**config.mk**
```make
export PLATFORM = ihp-sg13g2
export DESIGN_NAME = dsr_bitslip_ctrl
export DESIGN_NICKNAME = d
export VERILOG_FILES = /design/src/rtl/dsr_bitslip_ctrl.sv
export SDC_FILE = /design/constraint.sdc
export NUM_CORES = 1
export LEC_CHECK = 0
export ABC_AREA = 0
export BUFFER_PORTS_ARGS = -buffer_cell sg13g2_buf_2
export CAP_MARGIN = 30
export CORE_UTILIZATION = 40
export CTS_CLUSTER_DIAMETER = 30
export DETAILED_ROUTE_END_ITERATION = 16
export HOLD_SLACK_MARGIN = 0.05
export SETUP_SLACK_MARGIN = 0.15
export SLEW_MARGIN = 20
export SYNTH_ARGS = -nofsm -noshare
export SYNTH_HDL_FRONTEND = slang
export SYNTH_SLANG_ARGS = --single-unit
```
**constraint.sdc**
```tcl
create_clock -name clk_i -period 2.95 [get_ports clk_i]
set_clock_uncertainty 0.2 [all_clocks]
set_input_delay 0 -clock clk_i [delete_from_list [all_inputs] [get_ports clk_i]]
set_output_delay 0 -clock clk_i [all_outputs]
set_load 0.1 [all_outputs]
```
**src/rtl/dsr_bitslip_ctrl.sv**
```systemverilog
// dsr_bitslip_ctrl: turns align-FSM pulses into stretched SERDES reset, rate-limited queued BITSLIP pulses, slip counters and a settled pipeline enable
module dsr_bitslip_ctrl #(
  parameter int SLIP_GAP    = 4,
  parameter int DSR_RST_LEN = 4,
  parameter int WIDTH       = 8,
  parameter int MAX_PEND    = 3
) (
  input  logic       clk_i,
  input  logic       rst_n_i,
  input  logic       dsr_rst_i,
  input  logic       bit_slip_evn_i,
  input  logic       bit_slip_odd_i,
  input  logic       strt_pipe_i,
  input  logic       aligned_i,
  output logic       serdes_rst_o,
  output logic       slip_evn_o,
  output logic       slip_odd_o,
  output logic [3:0] slip_cnt_evn_o,
  output logic [3:0] slip_cnt_odd_o,
  output logic       pipe_en_o,
  output logic       busy_o,
  output logic       ovfl_o
);
  typedef enum logic [1:0] {IDLE, RSTH, RSTWAIT, RUN} state_t;
  state_t state_q, state_d;
  logic [3:0] rcnt_q, rcnt_d;
  logic serdes_rst_q, pipe_en_q, pipe_en_d, arm_q, arm_d, ovfl_q, run_en, quiet, fire;
  logic [1:0] req, slip_q, drop;
  logic [1:0] pend_q [2];
  logic [3:0] gap_q [2];
  logic [3:0] cnt_q [2];
  always_comb begin
    state_d = state_q;
    rcnt_d = rcnt_q;
    case (state_q)
      IDLE: state_d = dsr_rst_i ? RSTH : IDLE;
      RSTH: if (!dsr_rst_i) begin
        state_d = RSTWAIT;
        rcnt_d = 4'(DSR_RST_LEN - 1);
      end
      RSTWAIT: if (dsr_rst_i) state_d = RSTH;
        else if (rcnt_q == 4'd0) state_d = RUN;
        else rcnt_d = rcnt_q - 4'd1;
      RUN: state_d = dsr_rst_i ? RSTH : RUN;
      default: state_d = IDLE;
    endcase
  end
  // a DSR_RST seen in RUN already freezes and flushes the engines at this edge
  assign run_en = (state_q == RUN) && !dsr_rst_i;
  assign req = {bit_slip_odd_i, bit_slip_evn_i};
  for (genvar i = 0; i < 2; i++) begin : g_lane
    logic issue;
    logic [1:0] pend_d;
    logic [3:0] gap_d, cnt_d;
    assign issue = run_en && pend_q[i] != 2'd0 && gap_q[i] == 4'd0;
    // a full queue still accepts a request in the cycle it issues
    assign drop[i] = run_en && req[i] && !issue && pend_q[i] == 2'(MAX_PEND);
    always_comb begin
      pend_d = pend_q[i] + 2'(run_en && req[i] && !drop[i]) - 2'(issue);
      gap_d = issue ? 4'(SLIP_GAP - 1) : gap_q[i] - 4'(gap_q[i] != 4'd0);
      cnt_d = !issue ? cnt_q[i] : (cnt_q[i] == 4'(WIDTH - 1)) ? 4'd0 : cnt_q[i] + 4'd1;
    end
    always_ff @(posedge clk_i) begin
      if (!rst_n_i || !run_en) begin
        pend_q[i] <= '0;
        gap_q[i] <= '0;
        cnt_q[i] <= '0;
        slip_q[i] <= 1'b0;
      end else begin
        pend_q[i] <= pend_d;
        gap_q[i] <= gap_d;
        cnt_q[i] <= cnt_d;
        slip_q[i] <= issue;
      end
    end
  end
  assign quiet = pend_q[0] == 2'd0 && pend_q[1] == 2'd0 && gap_q[0] == 4'd0 && gap_q[1] == 4'd0;
  assign fire = arm_q && aligned_i && quiet && !pipe_en_q;
  always_comb begin
    pipe_en_d = run_en && (pipe_en_q ? aligned_i : fire);
    arm_d = run_en && !fire && (arm_q || (strt_pipe_i && !pipe_en_q));
  end
  always_ff @(posedge clk_i) begin
    if (!rst_n_i) begin
      state_q <= IDLE;
      rcnt_q <= '0;
      serdes_rst_q <= 1'b0;
      pipe_en_q <= 1'b0;
      arm_q <= 1'b0;
      ovfl_q <= 1'b0;
    end else begin
      state_q <= state_d;
      rcnt_q <= rcnt_d;
      serdes_rst_q <= state_d == RSTH || state_d == RSTWAIT;
      pipe_en_q <= pipe_en_d;
      arm_q <= arm_d;
      ovfl_q <= ovfl_q || (|drop);
    end
  end
  assign serdes_rst_o = serdes_rst_q;
  assign slip_evn_o = slip_q[0];
  assign slip_odd_o = slip_q[1];
  assign slip_cnt_evn_o = cnt_q[0];
  assign slip_cnt_odd_o = cnt_q[1];
  assign pipe_en_o = pipe_en_q;
  assign ovfl_o = ovfl_q;
  assign busy_o = serdes_rst_q || pend_q[0] != 2'd0 || pend_q[1] != 2'd0 || gap_q[0] != 4'd0 || gap_q[1] != 4'd0;
endmodule

```
**ihp-sg13g2_excerpts/config.mk**
```make
# Excerpt of ihp-sg13g2/config.mk
# The design's config.mk overrides what is set with ?=.
export DONT_USE_CELLS += \
sg13g2_lgcp_1 \
sg13g2_sighold \
sg13g2_slgcp_1 \
sg13g2_dfrbp_2
export IO_PLACER_V ?= Metal2
export IO_PLACER_H ?= Metal3
export MIN_ROUTING_LAYER    ?= Metal2
export MAX_ROUTING_LAYER    ?= Metal5
```
**ihp-sg13g2_excerpts/tech.lef**
```lef
# Excerpt of ihp-sg13g2/lef/sg13g2_tech.lef
LAYER Metal1
  TYPE ROUTING ;
  DIRECTION HORIZONTAL ;
  PITCH 0.42 ;
  WIDTH 0.16 ;
END Metal1
LAYER Metal2
  TYPE ROUTING ;
  DIRECTION VERTICAL ;
  PITCH 0.48 ;
  WIDTH 0.20 ;
END Metal2
LAYER Metal3
  TYPE ROUTING ;
  DIRECTION HORIZONTAL ;
  PITCH 0.42 ;
  WIDTH 0.20 ;
END Metal3
LAYER Metal4
  TYPE ROUTING ;
  DIRECTION VERTICAL ;
  PITCH 0.48 ;
  WIDTH 0.20 ;
END Metal4
LAYER Metal5
  TYPE ROUTING ;
  DIRECTION HORIZONTAL ;
  PITCH 0.42 ;
  WIDTH 0.20 ;
END Metal5
# Excerpt of ihp-sg13g2/lef/sg13g2_stdcell.lef
SITE CoreSite
  CLASS CORE ;
  SIZE 0.48 BY 3.78 ;
END CoreSite
```
**ihp-sg13g2_excerpts/setRC.tcl**
```tcl
# Excerpt of ihp-sg13g2/setRC.tcl
# Resistance in kohm and capacitance in pF, per um of wire. Final timing uses extracted values instead.
set_layer_rc -layer Metal2 -resistance 2.53519E-03 -capacitance 1.69121E-04
set_layer_rc -layer Metal3 -resistance 1.54329E-03 -capacitance 1.82832E-04
set_layer_rc -layer Metal4 -resistance 6.31424E-04 -capacitance 1.66454E-04
set_layer_rc -layer Metal5 -resistance 6.84051E-04 -capacitance 8.57431E-05
set_wire_rc -signal -resistance 2.07259E-03 -capacitance 1.73072E-04
set_wire_rc -clock -resistance 2.48603E-03 -capacitance 1.44812E-04
```
**ihp-sg13g2_excerpts/cells.lib**
```liberty
/* Parts of the Liberty data used for synthesis and timing (excerpt, values as in the source). It
   holds, for a selection of cell families, the type with the most instances after synthesis of the
   first run. It also covers part of the worst setup path after layout of the first run. Some of
   that path's arcs have their delay table, in full. Other cells, attributes and tables are omitted.
   */
/* ihp-sg13g2/lib/sg13g2_stdcell_typ_1p20V_25C.lib */
library (sg13g2_stdcell_typ_1p20V_25C) {
  delay_model : table_lookup;
  capacitive_load_unit (1,pf);
  leakage_power_unit : "1pW";
  time_unit : "1ns";
  voltage_unit : "1V";
  input_threshold_pct_fall : 50;
  input_threshold_pct_rise : 50;
  nom_temperature : 25;
  nom_voltage : 1.2;
  output_threshold_pct_fall : 50;
  output_threshold_pct_rise : 50;
  slew_lower_threshold_pct_fall : 20;
  slew_lower_threshold_pct_rise : 20;
  slew_upper_threshold_pct_fall : 80;
  slew_upper_threshold_pct_rise : 80;
  operating_conditions (sg13g2_stdcell_typ_1p20V_25C) {
    process : 1;
    temperature : 25;
    voltage : 1.2;
  }
  lu_table_template (TIMING_DELAY_7x7ds1) {
    variable_1 : input_net_transition;
    variable_2 : total_output_net_capacitance;
  }
  cell (sg13g2_a21oi_1) {
    area : 9.072;
    cell_leakage_power : 114.477;
    pin (Y) {
      direction : "output";
      function : "!((A1*A2)+B1)";
      max_capacitance : 0.3;
    }
    pin (A1) {
      direction : "input";
      capacitance : 0.00301392;
      rise_capacitance : 0.00298592;
      fall_capacitance : 0.00304192;
    }
    pin (A2) {
      direction : "input";
      capacitance : 0.00304949;
      rise_capacitance : 0.00309582;
      fall_capacitance : 0.00300316;
    }
    pin (B1) {
      direction : "input";
      capacitance : 0.00287829;
      rise_capacitance : 0.0029488;
      fall_capacitance : 0.00280779;
    }
  }
  cell (sg13g2_dfrbpq_1) {
    area : 48.9888;
    cell_leakage_power : 510.516;
    pin (Q) {
      direction : "output";
      function : "IQ";
      max_capacitance : 0.3;
      timing () {
        related_pin : "CLK";
        timing_sense : non_unate;
        timing_type : rising_edge;
        cell_fall (TIMING_DELAY_7x7ds1) {
          index_1 ("0.0186, 0.0966, 0.174, 0.3294, 0.6408, 1.263, 2.5074");
          index_2 ("0.001, 0.0234, 0.039, 0.0648, 0.108, 0.18, 0.3");
          values ( \
            "0.154285, 0.209118, 0.243731, 0.300859, 0.396453, 0.555453, 0.820278", \
            "0.191894, 0.246853, 0.281603, 0.338701, 0.434144, 0.593605, 0.857955", \
            "0.217177, 0.272107, 0.306819, 0.363899, 0.459339, 0.618299, 0.883161", \
            "0.253708, 0.308658, 0.343414, 0.400468, 0.495945, 0.654813, 0.919667", \
            "0.304544, 0.359502, 0.394272, 0.451322, 0.546755, 0.705678, 0.97054", \
            "0.373717, 0.428682, 0.463415, 0.520528, 0.615938, 0.774976, 1.03977", \
            "0.460282, 0.51517, 0.549932, 0.607023, 0.702482, 0.861511, 1.12629" \
          );
        }
      }
    }
    pin (CLK) {
      direction : "input";
      capacitance : 0.00276968;
      rise_capacitance : 0.00296935;
      fall_capacitance : 0.00253673;
    }
    pin (D) {
      direction : "input";
      capacitance : 0.00141962;
      rise_capacitance : 0.00140953;
      fall_capacitance : 0.00142972;
    }
    pin (RESET_B) {
      direction : "input";
      capacitance : 0.00508666;
      rise_capacitance : 0.00509659;
      fall_capacitance : 0.00507838;
    }
    ff (IQ,IQN) {
      clear : "RESET_B'";
      clocked_on : "CLK";
      next_state : "D";
    }
  }
  cell (sg13g2_dlygate4sd3_1) {
    area : 16.3296;
    pin (X) {
      direction : "output";
      function : "A";
      max_capacitance : 0.3;
      timing () {
        related_pin : "A";
        timing_sense : positive_unate;
        timing_type : combinational;
        cell_fall (TIMING_DELAY_7x7ds1) {
          index_1 ("0.0186, 0.0966, 0.174, 0.3294, 0.6408, 1.263, 2.5074");
          index_2 ("0.001, 0.0234, 0.039, 0.0648, 0.108, 0.18, 0.3");
          values ( \
            "0.35893, 0.437052, 0.476526, 0.536837, 0.634141, 0.794506, 1.061", \
            "0.402075, 0.480173, 0.51913, 0.579847, 0.677245, 0.837373, 1.10383", \
            "0.438218, 0.516379, 0.555918, 0.616099, 0.71346, 0.873871, 1.14025", \
            "0.499116, 0.577275, 0.61644, 0.677031, 0.774362, 0.93469, 1.20117", \
            "0.593103, 0.671387, 0.710501, 0.770994, 0.868489, 1.02876, 1.29527", \
            "0.727564, 0.805561, 0.84478, 0.905353, 1.00285, 1.16316, 1.42966", \
            "0.90967, 0.988401, 1.02775, 1.08858, 1.18601, 1.34632, 1.61288" \
          );
        }
      }
    }
    pin (A) {
      direction : "input";
      capacitance : 0.00150175;
      rise_capacitance : 0.00148316;
      fall_capacitance : 0.00152035;
    }
  }
  cell (sg13g2_inv_1) {
    area : 5.4432;
    cell_leakage_power : 63.0032;
    pin (Y) {
      direction : "output";
      function : "!(A)";
      max_capacitance : 0.3;
    }
    pin (A) {
      direction : "input";
      capacitance : 0.00286745;
      rise_capacitance : 0.0029192;
      fall_capacitance : 0.00281571;
    }
  }
  cell (sg13g2_nor2_1) {
    area : 7.2576;
    cell_leakage_power : 82.9235;
    pin (Y) {
      direction : "output";
      function : "!(A+B)";
      max_capacitance : 0.3;
    }
    pin (A) {
      direction : "input";
      capacitance : 0.00304068;
      rise_capacitance : 0.00301218;
      fall_capacitance : 0.00306918;
    }
    pin (B) {
      direction : "input";
      capacitance : 0.00291906;
      rise_capacitance : 0.00299277;
      fall_capacitance : 0.00284534;
    }
  }
  cell (sg13g2_o21ai_1) {
    area : 9.072;
    cell_leakage_power : 126.64;
    pin (Y) {
      direction : "output";
      function : "!((A1+A2)*B1)";
      max_capacitance : 0.3;
    }
    pin (A1) {
      direction : "input";
      capacitance : 0.00337155;
      rise_capacitance : 0.00346418;
      fall_capacitance : 0.00327892;
    }
    pin (A2) {
      direction : "input";
      capacitance : 0.0033406;
      rise_capacitance : 0.00352754;
      fall_capacitance : 0.00315366;
    }
    pin (B1) {
      direction : "input";
      capacitance : 0.00320963;
      rise_capacitance : 0.00329962;
      fall_capacitance : 0.00311964;
    }
  }
}
```
* Word-level counts from Yosys, hierarchy flattened
Memory sizes are Yosys's and may differ from the RTL's.
Cells that the tools add are included.
** Word-level totals
- Register bits :: 12
- RAM bits :: 20
- Input bits :: 7
- Output and inout bits :: 14
- Logic and storage cells :: 117
- Memories kept :: 3
** Cells by class
- $add $sub $neg :: 9
- Eq/ne operators :: 12
- Muxes and demuxes :: 26
- Bitwise operators :: 6
- Reductions and logical operators :: 53
** Memory list
- cnt_q :: depth 2, width 4, read ports 2, clocked after Yosys merged registers in 0, wr ports 2, RTL line 31 : logic [3:0] cnt_q [2];
- gap_q :: depth 2, width 4, read ports 2, clocked after Yosys merged registers in 0, wr ports 2, RTL line 30 : logic [3:0] gap_q [2];
- pend_q :: depth 2, width 2, read ports 2, clocked after Yosys merged registers in 0, wr ports 2, RTL line 29 : logic [1:0] pend_q [2];
** Operator list (number)
- 2-to-1 mux 4 bit :: 13
- logical AND 1 bit :: 23
- zero test 4 bit :: 3
- 2-to-1 mux 2 bit :: 6
- equality test 2 bit, second input constant :: 5
- zero test 1 bit :: 9
- adder 4 x 1 -> 4 bit, second input constant :: 2
- equality test 4 x 3 -> 1 bit, second input constant :: 2
- logical OR 1 bit :: 8
- one-hot mux 2 bit (4 select lines) :: 1
- one-hot mux 4 bit (2 select lines) :: 1
- nonzero test 4 bit :: 2
- subtractor 4 x 1 -> 4 bit :: 2
- zero test 2 bit :: 3
- inequality test 2 bit, second input constant :: 3
- bitwise OR 1 bit :: 6
- nonzero test 2 bit :: 3
- 2-to-1 mux 1 bit :: 5
- adder 2 x 1 -> 2 bit :: 2
- equality test 2 x 1 -> 1 bit, second input constant :: 2
- AND reduction 4 bit :: 1
- subtractor 2 x 1 -> 2 bit :: 2
- subtractor 4 x 1 -> 4 bit, second input constant :: 1
- OR reduction 2 bit :: 1

* Depth between registers and ports, before layout
Gate-level depths: netlist of the first run.
- Depth after elaboration :: 12
- Gate-level depth with buffers :: 5
- Gate-level depth less buffers :: 4

* Worst setup path after synthesis of the first run
No wires, ideal clock.
- Kind :: reg-to-output
- Start point :: mem gap_q[1][0]
- End point :: out busy_o
- Arrival :: 1.126 ns
- Data required time :: 2.750 ns
- Slack :: 1.624 ns
- Stages on the path, launching flop included :: 4
- Path buffers :: 0
- Cells stage by stage :: dfrbpq_1 or4_1 nor4_2 nand2b_1
** RTL lines
- start: declaration :: RTL line 30
- end: declaration :: RTL line 21 : output logic busy_o,

* Use of the excerpt's cells after synthesis of the first run
** Cells by type
- dfrbpq_1 :: number 32, total area 1567.6 µm²
- nor2_1 :: number 16, total area 116.1 µm²
- a21oi_1 :: number 15, total area 136.1 µm²
- inv_1 :: number 12, total area 65.3 µm²
- o21ai_1 :: number 10, total area 90.7 µm²
- other types (22) :: number 80, total area 883.6 µm²
- all cells :: number 165, total area 2859.5 µm²

* Slew, load and delay along the final worst setup path of the first run
Loads are pin plus wire capacitance. Wire resistance can move a delay away from a plain table lookup.
** Start of the path
- Kind :: reg-to-reg
- Launch clock arrival :: 0.2155 ns
** Arcs
- dfrbpq_1 :: timing arc CLK to Q, edges rise to fall, input wire delay 0.0000 ns, slew at the input 0.0369 ns, load 0.0337 pF, cell delay 0.2404 ns
- or4_1 :: timing arc B to X, edges fall to fall, input wire delay 0.0006 ns, slew at the input 0.1087 ns, load 0.0219 pF, cell delay 0.2920 ns
- nor4_2 :: timing arc C to Y, edges fall to rise, input wire delay 0.0004 ns, slew at the input 0.1076 ns, load 0.0168 pF, cell delay 0.2138 ns
- and4_1 :: timing arc D to X, edges rise to rise, input wire delay 0.0002 ns, slew at the input 0.1986 ns, load 0.0046 pF, cell delay 0.2069 ns
- nor3_1 :: timing arc B to Y, edges rise to fall, input wire delay 0.0000 ns, slew at the input 0.0456 ns, load 0.0031 pF, cell delay 0.0424 ns
- dlygate4sd3_1 :: timing arc A to X, edges fall to fall, input wire delay 0.0000 ns, slew at the input 0.0354 ns, load 0.0051 pF, cell delay 0.3824 ns
** At the end point
- Arrival :: 1.5947 ns
- Data required time :: 2.8470 ns
- Slack :: 1.2522 ns

==> key figures, run 1 <==
Timing
  – Max Slew Vio Count: 0
  – RSZ-0062 raised after global routing: false
  – Max Freq: 0.589 GHz
  – Worst slew margin: 87.8%
  – Final Hold Vio Count: 0
  – Final TNS setup: 0 ps
  – Max-fanout violation count: 0
  – Worst Slack Setup Final: approximately 1300 ps
  – Final critical-path required period: 1700 ps
  – Fin crit share: 57.6%
  – Setup violations, final: 0
  – Least-Margin Pin Slew: 306 ps

Power
  – Sw Share: 14.4%
  – VDD IR-drop max: 2.12 mV
  – P_int: 0.000718 W
  – Leak Pwr: 209 nW
  – Pwr dens: about 240 mW/mm^2
  – NetSw: 0.000121 W
  – Sequential Power Share: between 70% and 80%
  – Clk network pwr share: 24.5%
  – Power share of the combinational group: under 10%

Global route
  – Metal2 Resource Use GR: around an eighth
  – Vias in the first global route: about 1300
  – Initial antenna violation count: 0
  – Grt ovf: 0
  – First-pass GRT wire length: approximately 7.5 mm
  – Metal4 usage: 0%
  – Largest net degree at the start of global routing: 9
  – GR Util Metal3: under 10%
  – Most used routing layer: Metal2
  – GRT Total Usage: 4.79%

Job
  – Maxcap violations: 0

Setup path
  – Crit. End Element: flip-flop
  – Crit Path Class: flip-flop to flip-flop
  – Slowest stage delay, CP: between 300 and 400 ps
  – Required @ worst endpoint: 2850 ps
  – Critical-path cell list: or4_1 -> nor4_2 -> and4_1 -> nor3_1 -> dlygate4sd3_1
  – Startpoint Class: flip-flop
  – CP max FO: 8
  – CP Data Arrival Time: around 1600 ps
  – Slowest cell on crit path: dlygate4sd3_1

Cells and area
  – FF+latch area: 0.00157 sq mm
  – # nets final: 244
  – # fillers: 385
  – N_diodes: 0
  – Layout area overhead: 24.4%
  – Multi-input logic area: 0.00119 sq mm
  – Core Util, Final: 53.3%
  – Share of layout cells above drive strength 1: roughly 14%

Clock tree
  – PostCTS Resize Cnt: 0
  – Skew-Pair Late Insertion Delay: 220 ps
  – Clock transition at path regs: 40 ps
  – CTS Buf Count: 9
  – CTS tree: built
  – Root Buffer: buf_4
  – Clock Path Buffers: 2
  – Max H-tree Level: 3
  – Setup repair bufs after CTS: 0
  – Clk sinks: 32

Synthesis
  – Syn Area/Cell: 17.3 sq um
  – Main synth FF type: dfrbpq_1
  – Synthesized area: 0.00286 sq mm
  – Netlist cell types: 27
  – Register area share after synthesis: 54.8%
  – Post-synth top area cell: dfrbpq_1
  – Top cell type's share of synthesized area: between 50% and 60%
  – Yosys reg bits: 32
  – Ranking of synthesized cells by area: dfrbpq_1 55%, a21oi_1 4.8%, nor2_1 4.1%
  – Synth cell count leaders: 32 x dfrbpq_1, 16 x nor2_1, 15 x a21oi_1, 12 x inv_1, 12 x nor3_1
  – Top-count cell post-synth: dfrbpq_1
  – Syn. warnings: 1
  – Mapped Cells: 165

Routing
  – Pre-antenna DRT Iters: 4
  – Metal2 WL: roughly 2.6 mm
  – Vias per Instance: between 5 and 6
  – Metal4 Wirelength: 108 microns
  – Routed Metal3 length: 1.80 mm
  – DRC viols: 0
  – Antenna viol nets, final: 0
  – WL final: roughly 4.6 mm
  – Via Count: 1283
  – 1st-iter DRT viols: 30
  – WL/cell: 19.4 microns

Die
  – Core area: 0.00667 sq mm
  – I/O Pins: 21
  – TAP cells: 0
  – Die X: ~120 microns
  – Die area: approximately 0.014 sq mm
  – Initial core utilization: 42.9%
  – Die height: 120 microns
  – Cell Rows: 21

Status
  – Status: finished, final reports clean

Place
  – IO buf count: 20
  – Post-detail-place hpwl: 3.27 mm
  – RePlAce Congestion: 0.464
  – Pre-CTS setup slack: 1510 ps

Hold path
  – Hold crit path type: flip-flop to flip-flop
## logic make-up (layout without fill, tap and decap cells)
family | count (synthesis) | after routing | synth area share, %
AOI/OAI and AO/OA | 29 | 29 | 9.77
xor gates and xnor gates | 7 | 7 | 3.55
buffers and inverters | 16 | 55 | 3.43
DFF | 32 | 32 | 54.8
muxes | 1 | 1 | 0.635
other | 1 | 32 | 0.254
and+or+nand+nor | 79 | 79 | 27.5
## metrics by stage
| step | area, sq um | hold slack, ps | std cells | power [W] |
|---|---|---|---|---|
| 2_1_floorplan | 3080 | -141 | 196 | 0.000624 |
| 3_3_place_gp | 3260 | -29.4 | 216 | 0.000633 |
| 3_5_place_dp | 3260 | -25.9 | 216 | 0.000633 |
| 4_1_cts | 3560 | 80.4 | 235 | 0.000844 |
| 5_1_grt | 3560 | 97.2 | 235 | 0.000866 |
| 6_report | 3560 | 77.0 | 235 | 0.000839 |
## registers in the layout, summed over array words and instances, names as in the netlist
signal	count
gap_q	8
state_q	2
pend_q	4
slip_odd_o	1
rcnt_q	4
ovfl_o	1
pipe_en_o	1
cnt_q	8
arm_q	1
slip_evn_o	1
serdes_rst_o	1
## final timing paths
path         depth (start not counted)                  endpoint  slack (ps)                startpoint
max                                  5          arm_q$_SDFF_PN0_        1250    gap_q[0][0]$_SDFF_PP0_
min                                  2  cnt_q[1][3]$_SDFFE_PP0P_          80  cnt_q[1][3]$_SDFFE_PP0P_
max reg2reg                          5          arm_q$_SDFF_PN0_        1250    gap_q[0][0]$_SDFF_PP0_
min reg2reg                          2  cnt_q[1][3]$_SDFFE_PP0P_          80  cnt_q[1][3]$_SDFFE_PP0P_
## power by group through the flow
stage	Clock [W]	Sequential (W)	Combinational, W
6_report	0.000206	0.000594	0.0000397
3_3_place_gp	0	0.000600	0.0000328
3_5_place_dp	0	0.000600	0.0000327
5_1_grt	0.000229	0.000594	0.0000436
4_1_cts	0.000212	0.000594	0.0000384
2_1_floorplan	0	0.000603	0.0000208
## critical path: cells and delay by family (launching register included)
kind          cells  cell delay, ps
flops             1             240
simple gates      4             750
buf+inv           1             380
## metal layers
| layer | up-vias | share of wire, % |
|---|---|---|
| Metal3 | 19 | 39 |
| Metal1 | 711 | - |
| Metal4 | 0 | 2.4 |
| Metal5 | - | 0 |
| Metal2 | 553 | 58 |
## layout by cell type, fill, tap and decap left out
master,Yosys,layout
buf_2,2,20
nand3_1,8,8
nand2_1,5,5
nor4_2,3,3
nor4_1,2,2
dfrbpq_1,32,32
o21ai_1,10,10
or2_1,2,2
and4_1,3,3
and2_1,5,5
or4_1,4,4
a221oi_1,1,1
xor2_1,4,4
nor3_1,12,12
dlygate4sd3_1,0,10
buf_4,0,9
a21o_1,3,3
nand2b_1,8,8
xnor2_1,3,3
nor2_1,16,16
nand3b_1,5,5
tiehi,1,32
mux2_1,1,1
nor2b_1,2,2
buf_1,2,4
inv_1,12,12
and3_1,2,2
a21oi_1,15,15
nand4_1,2,2
## what timing repair did
item,in CTS,in global routing
hold endpoints to repair,18,0
hold buffers,10,0
endpoints found under the setup margin,0,0
## final cells by class
type,instances,area share (%)
sequential,32,44.1
multi-input combinational,116,33.4
timing repair buffer,34,10.5
tie,32,6.53
clock buffer,9,3.67
inverter,12,1.84
(Power assumes the default switching activity.)
==> inputs of run 2 (changes only) <==
Clock period 2.95 ns to 1.6 ns, I/O delays scaled along.
==> key figures, run 2 (same netlist as run 1, synthesis figures left out) <==
Timing
  – Max Freq: 0.742 GHz
  – Final critical-path required period: between 1000 and 1500 ps
  – Worst slew margin: 87.5%
  – Max-fanout violation count: 0
  – RSZ-0062 raised after global routing: false
  – Max Slew Vio Count: 0
  – Fin crit share: 84.2%
  – Final Hold Vio Count: 0
  – Final TNS setup: 0 ps
  – Least-Margin Pin Slew: 313 ps
  – Setup violations, final: 0

Cells and area
  – # nets final: roughly 240
  – N_diodes: 0
  – Core Util, Final: 53.0%
  – Non-filler cells, final: between 200 and 250
  – # fillers: 390
  – Layout area overhead: 23.6%
  – Largest regs: cnt_q x8, gap_q x8
  – Most frequent cells in the layout: 32 x dfrbpq_1, 32 x tiehi, 19 x buf_2
  – Share of layout cells above drive strength 1: 13.6%
  – Post-route cell area: 0.00353 sq mm

Global route
  – First-pass GRT wire length: 7.33 mm
  – Grt ovf: 0
  – Vias in the first global route: 1305
  – Largest net degree at the start of global routing: 9
  – GRT Total Usage: 4.86%
  – Initial antenna violation count: 0

Setup path
  – Buffers plus inverters on the worst setup path: 1
  – Crit path depth: 4
  – Crit. End Element: output pin
  – Worst setup startpoint: gap_q[0][0]$_SDFF_PP0_
  – CP Data Arrival Time: 1150 ps
  – RR Startpoint: gap_q[0][0]$_SDFF_PP0_
  – Slowest stage delay, CP: 290 ps
  – Worst r2r dst: arm_q$_SDFF_PN0_
  – Slowest cell on crit path: or4_1
  – Worst R2R Path Depth: 5
  – Crit Path Class: flip-flop to output pin
  – Top delay family on crit path: simple AND/OR/NAND/NOR gates
  – Startpoint Class: flip-flop
  – Required @ worst endpoint: 1400 ps
  – Critical-path cell list: or4_1 -> nor4_2 -> nand2b_1 -> buf_4
  – CP max FO: 8
  – CP endpoint: busy_o
  – Flop-to-flop setup slack: 290 ps

Clock tree
  – Skew-Pair Late Insertion Delay: 220 ps
  – CTS tree: built
  – Clock Path Buffers: 2
  – Clock transition at path regs: 40 ps
  – Max H-tree Level: 3
  – Root Buffer: buf_4
  – CTS Buf Count: 9
  – Clk sinks: 32

Die
  – Initial core utilization: 42.9%
  – Cell Rows: 21
  – Die height: 120 microns
  – TAP cells: 0
  – I/O Pins: 21
  – Core area: between 0.006 and 0.007 sq mm
  – Die area: approximately 0.014 sq mm
  – Die X: 120 microns

Place
  – Post-detail-place hpwl: just over 3 mm
  – RePlAce Congestion: 0.466
  – IO buf count: 20
  – Dpl cells: 217
  – Placed Area: 0.00327 sq mm

Routing
  – DRC viols: 0
  – 1st-iter DRT viols: between 50 and 60
  – Metal4 Wirelength: 52 microns
  – Antenna viol nets, final: 0
  – WL final: 4.26 mm
  – Pre-antenna DRT Iters: 4
  – Via Count: 1226
  – Routed Metal3 length: 1.81 mm
  – Metal2 WL: 2.40 mm
  – Vias per Instance: around 5.2
  – WL/cell: approximately 18 microns

Status
  – Status: finished, final reports clean

Hold path
  – Hold crit path type: flip-flop to flip-flop

Power
  – Sw Share: 14.6%
  – Pwr dens: 439 mW/mm^2
  – Clk network pwr share: 24.7%
  – NetSw: 0.000226 W
  – P_int: 0.00132 W
  – Power share of the combinational group: 4.7%
  – Sequential Power Share: 70.6%
  – Leak Pwr: between 200 and 250 nW
  – VDD IR-drop max: 8.44 mV

Job
  – Maxcap violations: 0
==> run 2: worst min-delay path by stage <==
| stage | startpoint | endpoint | cells past startpoint |
|---|---|---|---|
| floorplan | dsr_rst_i | state_q[1]$_SDFF_PN0_ | 1 |
| detailed placement | aligned_i | pipe_en_o$_SDFF_PN0_ | 3 |
| global placement | aligned_i | pipe_en_o$_SDFF_PN0_ | 3 |
| global route | cnt_q[0][3]$_SDFFE_PP0P_ | cnt_q[0][3]$_SDFFE_PP0P_ | 2 |
| CTS | cnt_q[0][3]$_SDFFE_PP0P_ | cnt_q[0][3]$_SDFFE_PP0P_ | 2 |
| finish | cnt_q[0][3]$_SDFFE_PP0P_ | cnt_q[0][3]$_SDFFE_PP0P_ | 2 |
==> run 2: metrics by stage <==
stage               setup WS, ps  power, W  hold slack, ps
floorplan                    274   0.00115            -141
global placement             285   0.00117           -34.9
detailed placement           283   0.00117           -33.0
CTS                          170   0.00157            82.6
global route                 141   0.00161            97.7
finish                       253   0.00155            76.7
==> run 2: what timing repair did <==
item | 4_1_cts | 5_1_grt
pin swaps | 0 | 2
hold buffers | 7 | 0
setup buffers | 0 | 2
gates resized for setup | 1 | 0
setup endpoints to repair | 1 | 1
gates cloned | 0 | 0
endpoints found under the hold margin | 21 | 0
==> run 2: per-layer routing <==
layer / track usage (%) / share of wire, % / vias to the layer above
Metal1: - / - / 710
Metal2: 11.9 / 56 / 506
Metal3: 8.00 / 42 / 10
Metal4: 0 / 1.2 / 0
Metal5: 0 / 0 / -
==> run 2: layout make-up <==
| type | instances | area [sq um] | share of cell area [%] |
|---|---|---|---|
| multi-input combinational | 116 | 1190 | 33.6 |
| timing repair buffer | 34 | 352 | 9.96 |
| tie | 32 | 232 | 6.57 |
| sequential | 32 | 1570 | 44.4 |
| inverter | 12 | 65.3 | 1.85 |
| clock buffer | 9 | 131 | 3.70 |
==> run 2: power groups by stage <==
stage / Clock (W) / Sequential (W) / Combinational (W)
floorplan: 0 / 0.00111 / 0.0000383
global placement: 0 / 0.00111 / 0.0000604
detailed placement: 0 / 0.00111 / 0.0000601
CTS: 0.000402 / 0.00109 / 0.0000711
global route: 0.000435 / 0.00109 / 0.0000796
finish: 0.000384 / 0.00109 / 0.0000721
==> run 2: worst register-to-register path, stage delays in order, from the launching register on <==
cell	delay, ps
dfrbpq_1	240
or4_1	290
nor4_2	150
buf_1	120
and4_1	160
nor3_1	40
==> inputs of run 3 (changes only) <==
Clock period 1.6 ns to 1.2 ns, I/O delays scaled along.
==> key figures, run 3 (same netlist as run 1, synthesis figures left out) <==
Routing
  – WL/cell: 18.8 microns
  – Vias per Instance: slightly above 5
  – DRC viols: 0
  – Antenna viol nets, final: 0
  – Pre-antenna DRT Iters: 4
  – 1st-iter DRT viols: 75
  – Via Count: 1414
  – WL final: roughly 5.2 mm

Setup path
  – CP Data Arrival Time: 1060 ps
  – Startpoint Class: flip-flop
  – Crit Path Class: flip-flop to output pin
  – Required @ worst endpoint: 1000 ps
  – Flop-to-flop setup slack: -10 ps
  – CP max FO: 2
  – Crit. End Element: output pin
  – CP endpoint: busy_o
  – RR Startpoint: gap_q[0][0]$_SDFF_PP0_
  – Worst r2r dst: pend_q[0][0]$_SDFF_PP0_
  – Worst R2R Path Depth: 8
  – Worst setup startpoint: gap_q[0][3]$_SDFF_PP0_

Power
  – Pwr dens: 529 mW/mm^2
  – Leak Pwr: 186 nW
  – VDD IR-drop max: 6.28 mV
  – PnR Total Power: approximately 0.0022 W

Hold path
  – Worst Hold Depth: 2
  – Hold_sp: cnt_q[1][3]$_SDFFE_PP0P_
  – Hold crit path type: flip-flop to flip-flop

Cells and area
  – Non-filler cells, final: 277
  – Share of layout cells above drive strength 1: 30.7%
  – Largest regs: cnt_q x8, gap_q x8
  – Layout area overhead: 43.5%
  – Most common cell after layout, fill and taps aside: tiehi
  – Multi-input logic area: 0.00128 sq mm
  – # fillers: 343
  – N_diodes: 0
  – FF+latch area: around 0.0016 sq mm
  – Most frequent cells in the layout: 32 x tiehi, 31 x buf_2, 29 x buf_1
  – # nets final: 279
  – Core Util, Final: 61.6%

Timing
  – Worst Slack Setup Final: -61.8 ps
  – Max Slew Vio Count: 0
  – Worst slew margin: 91.3%
  – RSZ-0062 raised after global routing: true
  – Final critical-path required period: 1260 ps
  – Final Hold Vio Count: 0
  – Least-Margin Pin Slew: 219 ps
  – Max-fanout violation count: 0
  – Hold Worst Slack: 76.0 ps
  – Setup violations, final: 4
  – Max Freq: 0.793 GHz
  – Fin crit share: 105%

Clock tree
  – Root Buffer: buf_4
  – CTS tree: built
  – Clk sinks: 32
  – Clock Path Buffers: 2
  – Skew-Pair Late Insertion Delay: 220 ps
  – Clock transition at path regs: 40 ps
  – CTS Buf Count: 9
  – Max H-tree Level: 3

Place
  – IO buf count: 20
  – RePlAce Congestion: 0.466
  – Dpl cells: 229
  – Post-detail-place hpwl: 3.35 mm

Status
  – Status: finished, violations left
  – Failing checks: setup timing

Die
  – Die area: 0.0143 sq mm
  – I/O Pins: 21
  – Initial core utilization: about 43%
  – Cell Rows: 21
  – Core area: 0.00667 sq mm
  – Die X: between 100 and 150 microns
  – Die height: 120 microns
  – TAP cells: 0

Global route
  – First-pass GRT wire length: 8.01 mm
  – Metal4 usage: 0%
  – Grt ovf: 0
  – Initial antenna violation count: 0
  – GR Util Metal3: 8.18%
  – GRT Total Usage: 5.24%
  – Most used routing layer: Metal2
  – Largest net degree at the start of global routing: 9
  – Vias in the first global route: 1423
  – Metal2 Resource Use GR: 13.4%

Job
  – Maxcap violations: 0
[run 3: critical path: stages, from the launching register on]
cell and delay, ps:
dfrbpq_2 190, or4_1 230, nor4_2 170, nand2b_1 120, buf_8 130
[run 3: routing by layer]
layer	up-vias	wire length, microns
Metal1	790	-
Metal2	597	3040
Metal3	25	2090
Metal4	2	79
Metal5	-	4
[run 3: worst min-delay path by stage]
| stage | to | slack (ps) |
|---|---|---|
| after floorplan | state_q[1]$_SDFF_PN0_ | -140 |
| after global placement | pipe_en_o$_SDFF_PN0_ | -40 |
| after detailed placement | pipe_en_o$_SDFF_PN0_ | -40 |
| after CTS | cnt_q[0][3]$_SDFFE_PP0P_ | 80 |
| after global routing | cnt_q[1][3]$_SDFFE_PP0P_ | 90 |
| final | cnt_q[1][3]$_SDFFE_PP0P_ | 80 |
[run 3: stage by stage]
stage	instance area [sq um]	TNS (ps)	setup slack (ps)
final	4100	-73.4	-61.8
after global routing	4100	-754	-135
after CTS	3920	-116	-56.4
after detailed placement	3390	0	15.9
after global placement	3390	0	40.1
after floorplan	3110	-82.3	-82.3
[run 3: repair_timing]
item                                   4_1_cts  5_1_grt
gates resized for setup                     23       20
setup endpoints to repair                   24       29
endpoints found under the hold margin       32        0
hold buffers                                 6        0
setup buffers                               17        9
pin swaps                                   19       22
[run 3: cell type report]
| class | instances | share of cell area, % |
|---|---|---|
| clock buffers | 16 | 4.42 |
| inverters | 12 | 1.59 |
| multi-input cells | 116 | 31.3 |
| flip-flops and latches | 32 | 38.8 |
| tie cells | 32 | 5.66 |
| repair buffers | 69 | 18.2 |
[run 3: power breakdown]
group	internal (W)	total, W	switching [W]
Sequential	0.00146	0.00146	0.00000656
Clock	0.000339	0.000597	0.000258
Combinational	0.0000483	0.000111	0.0000622
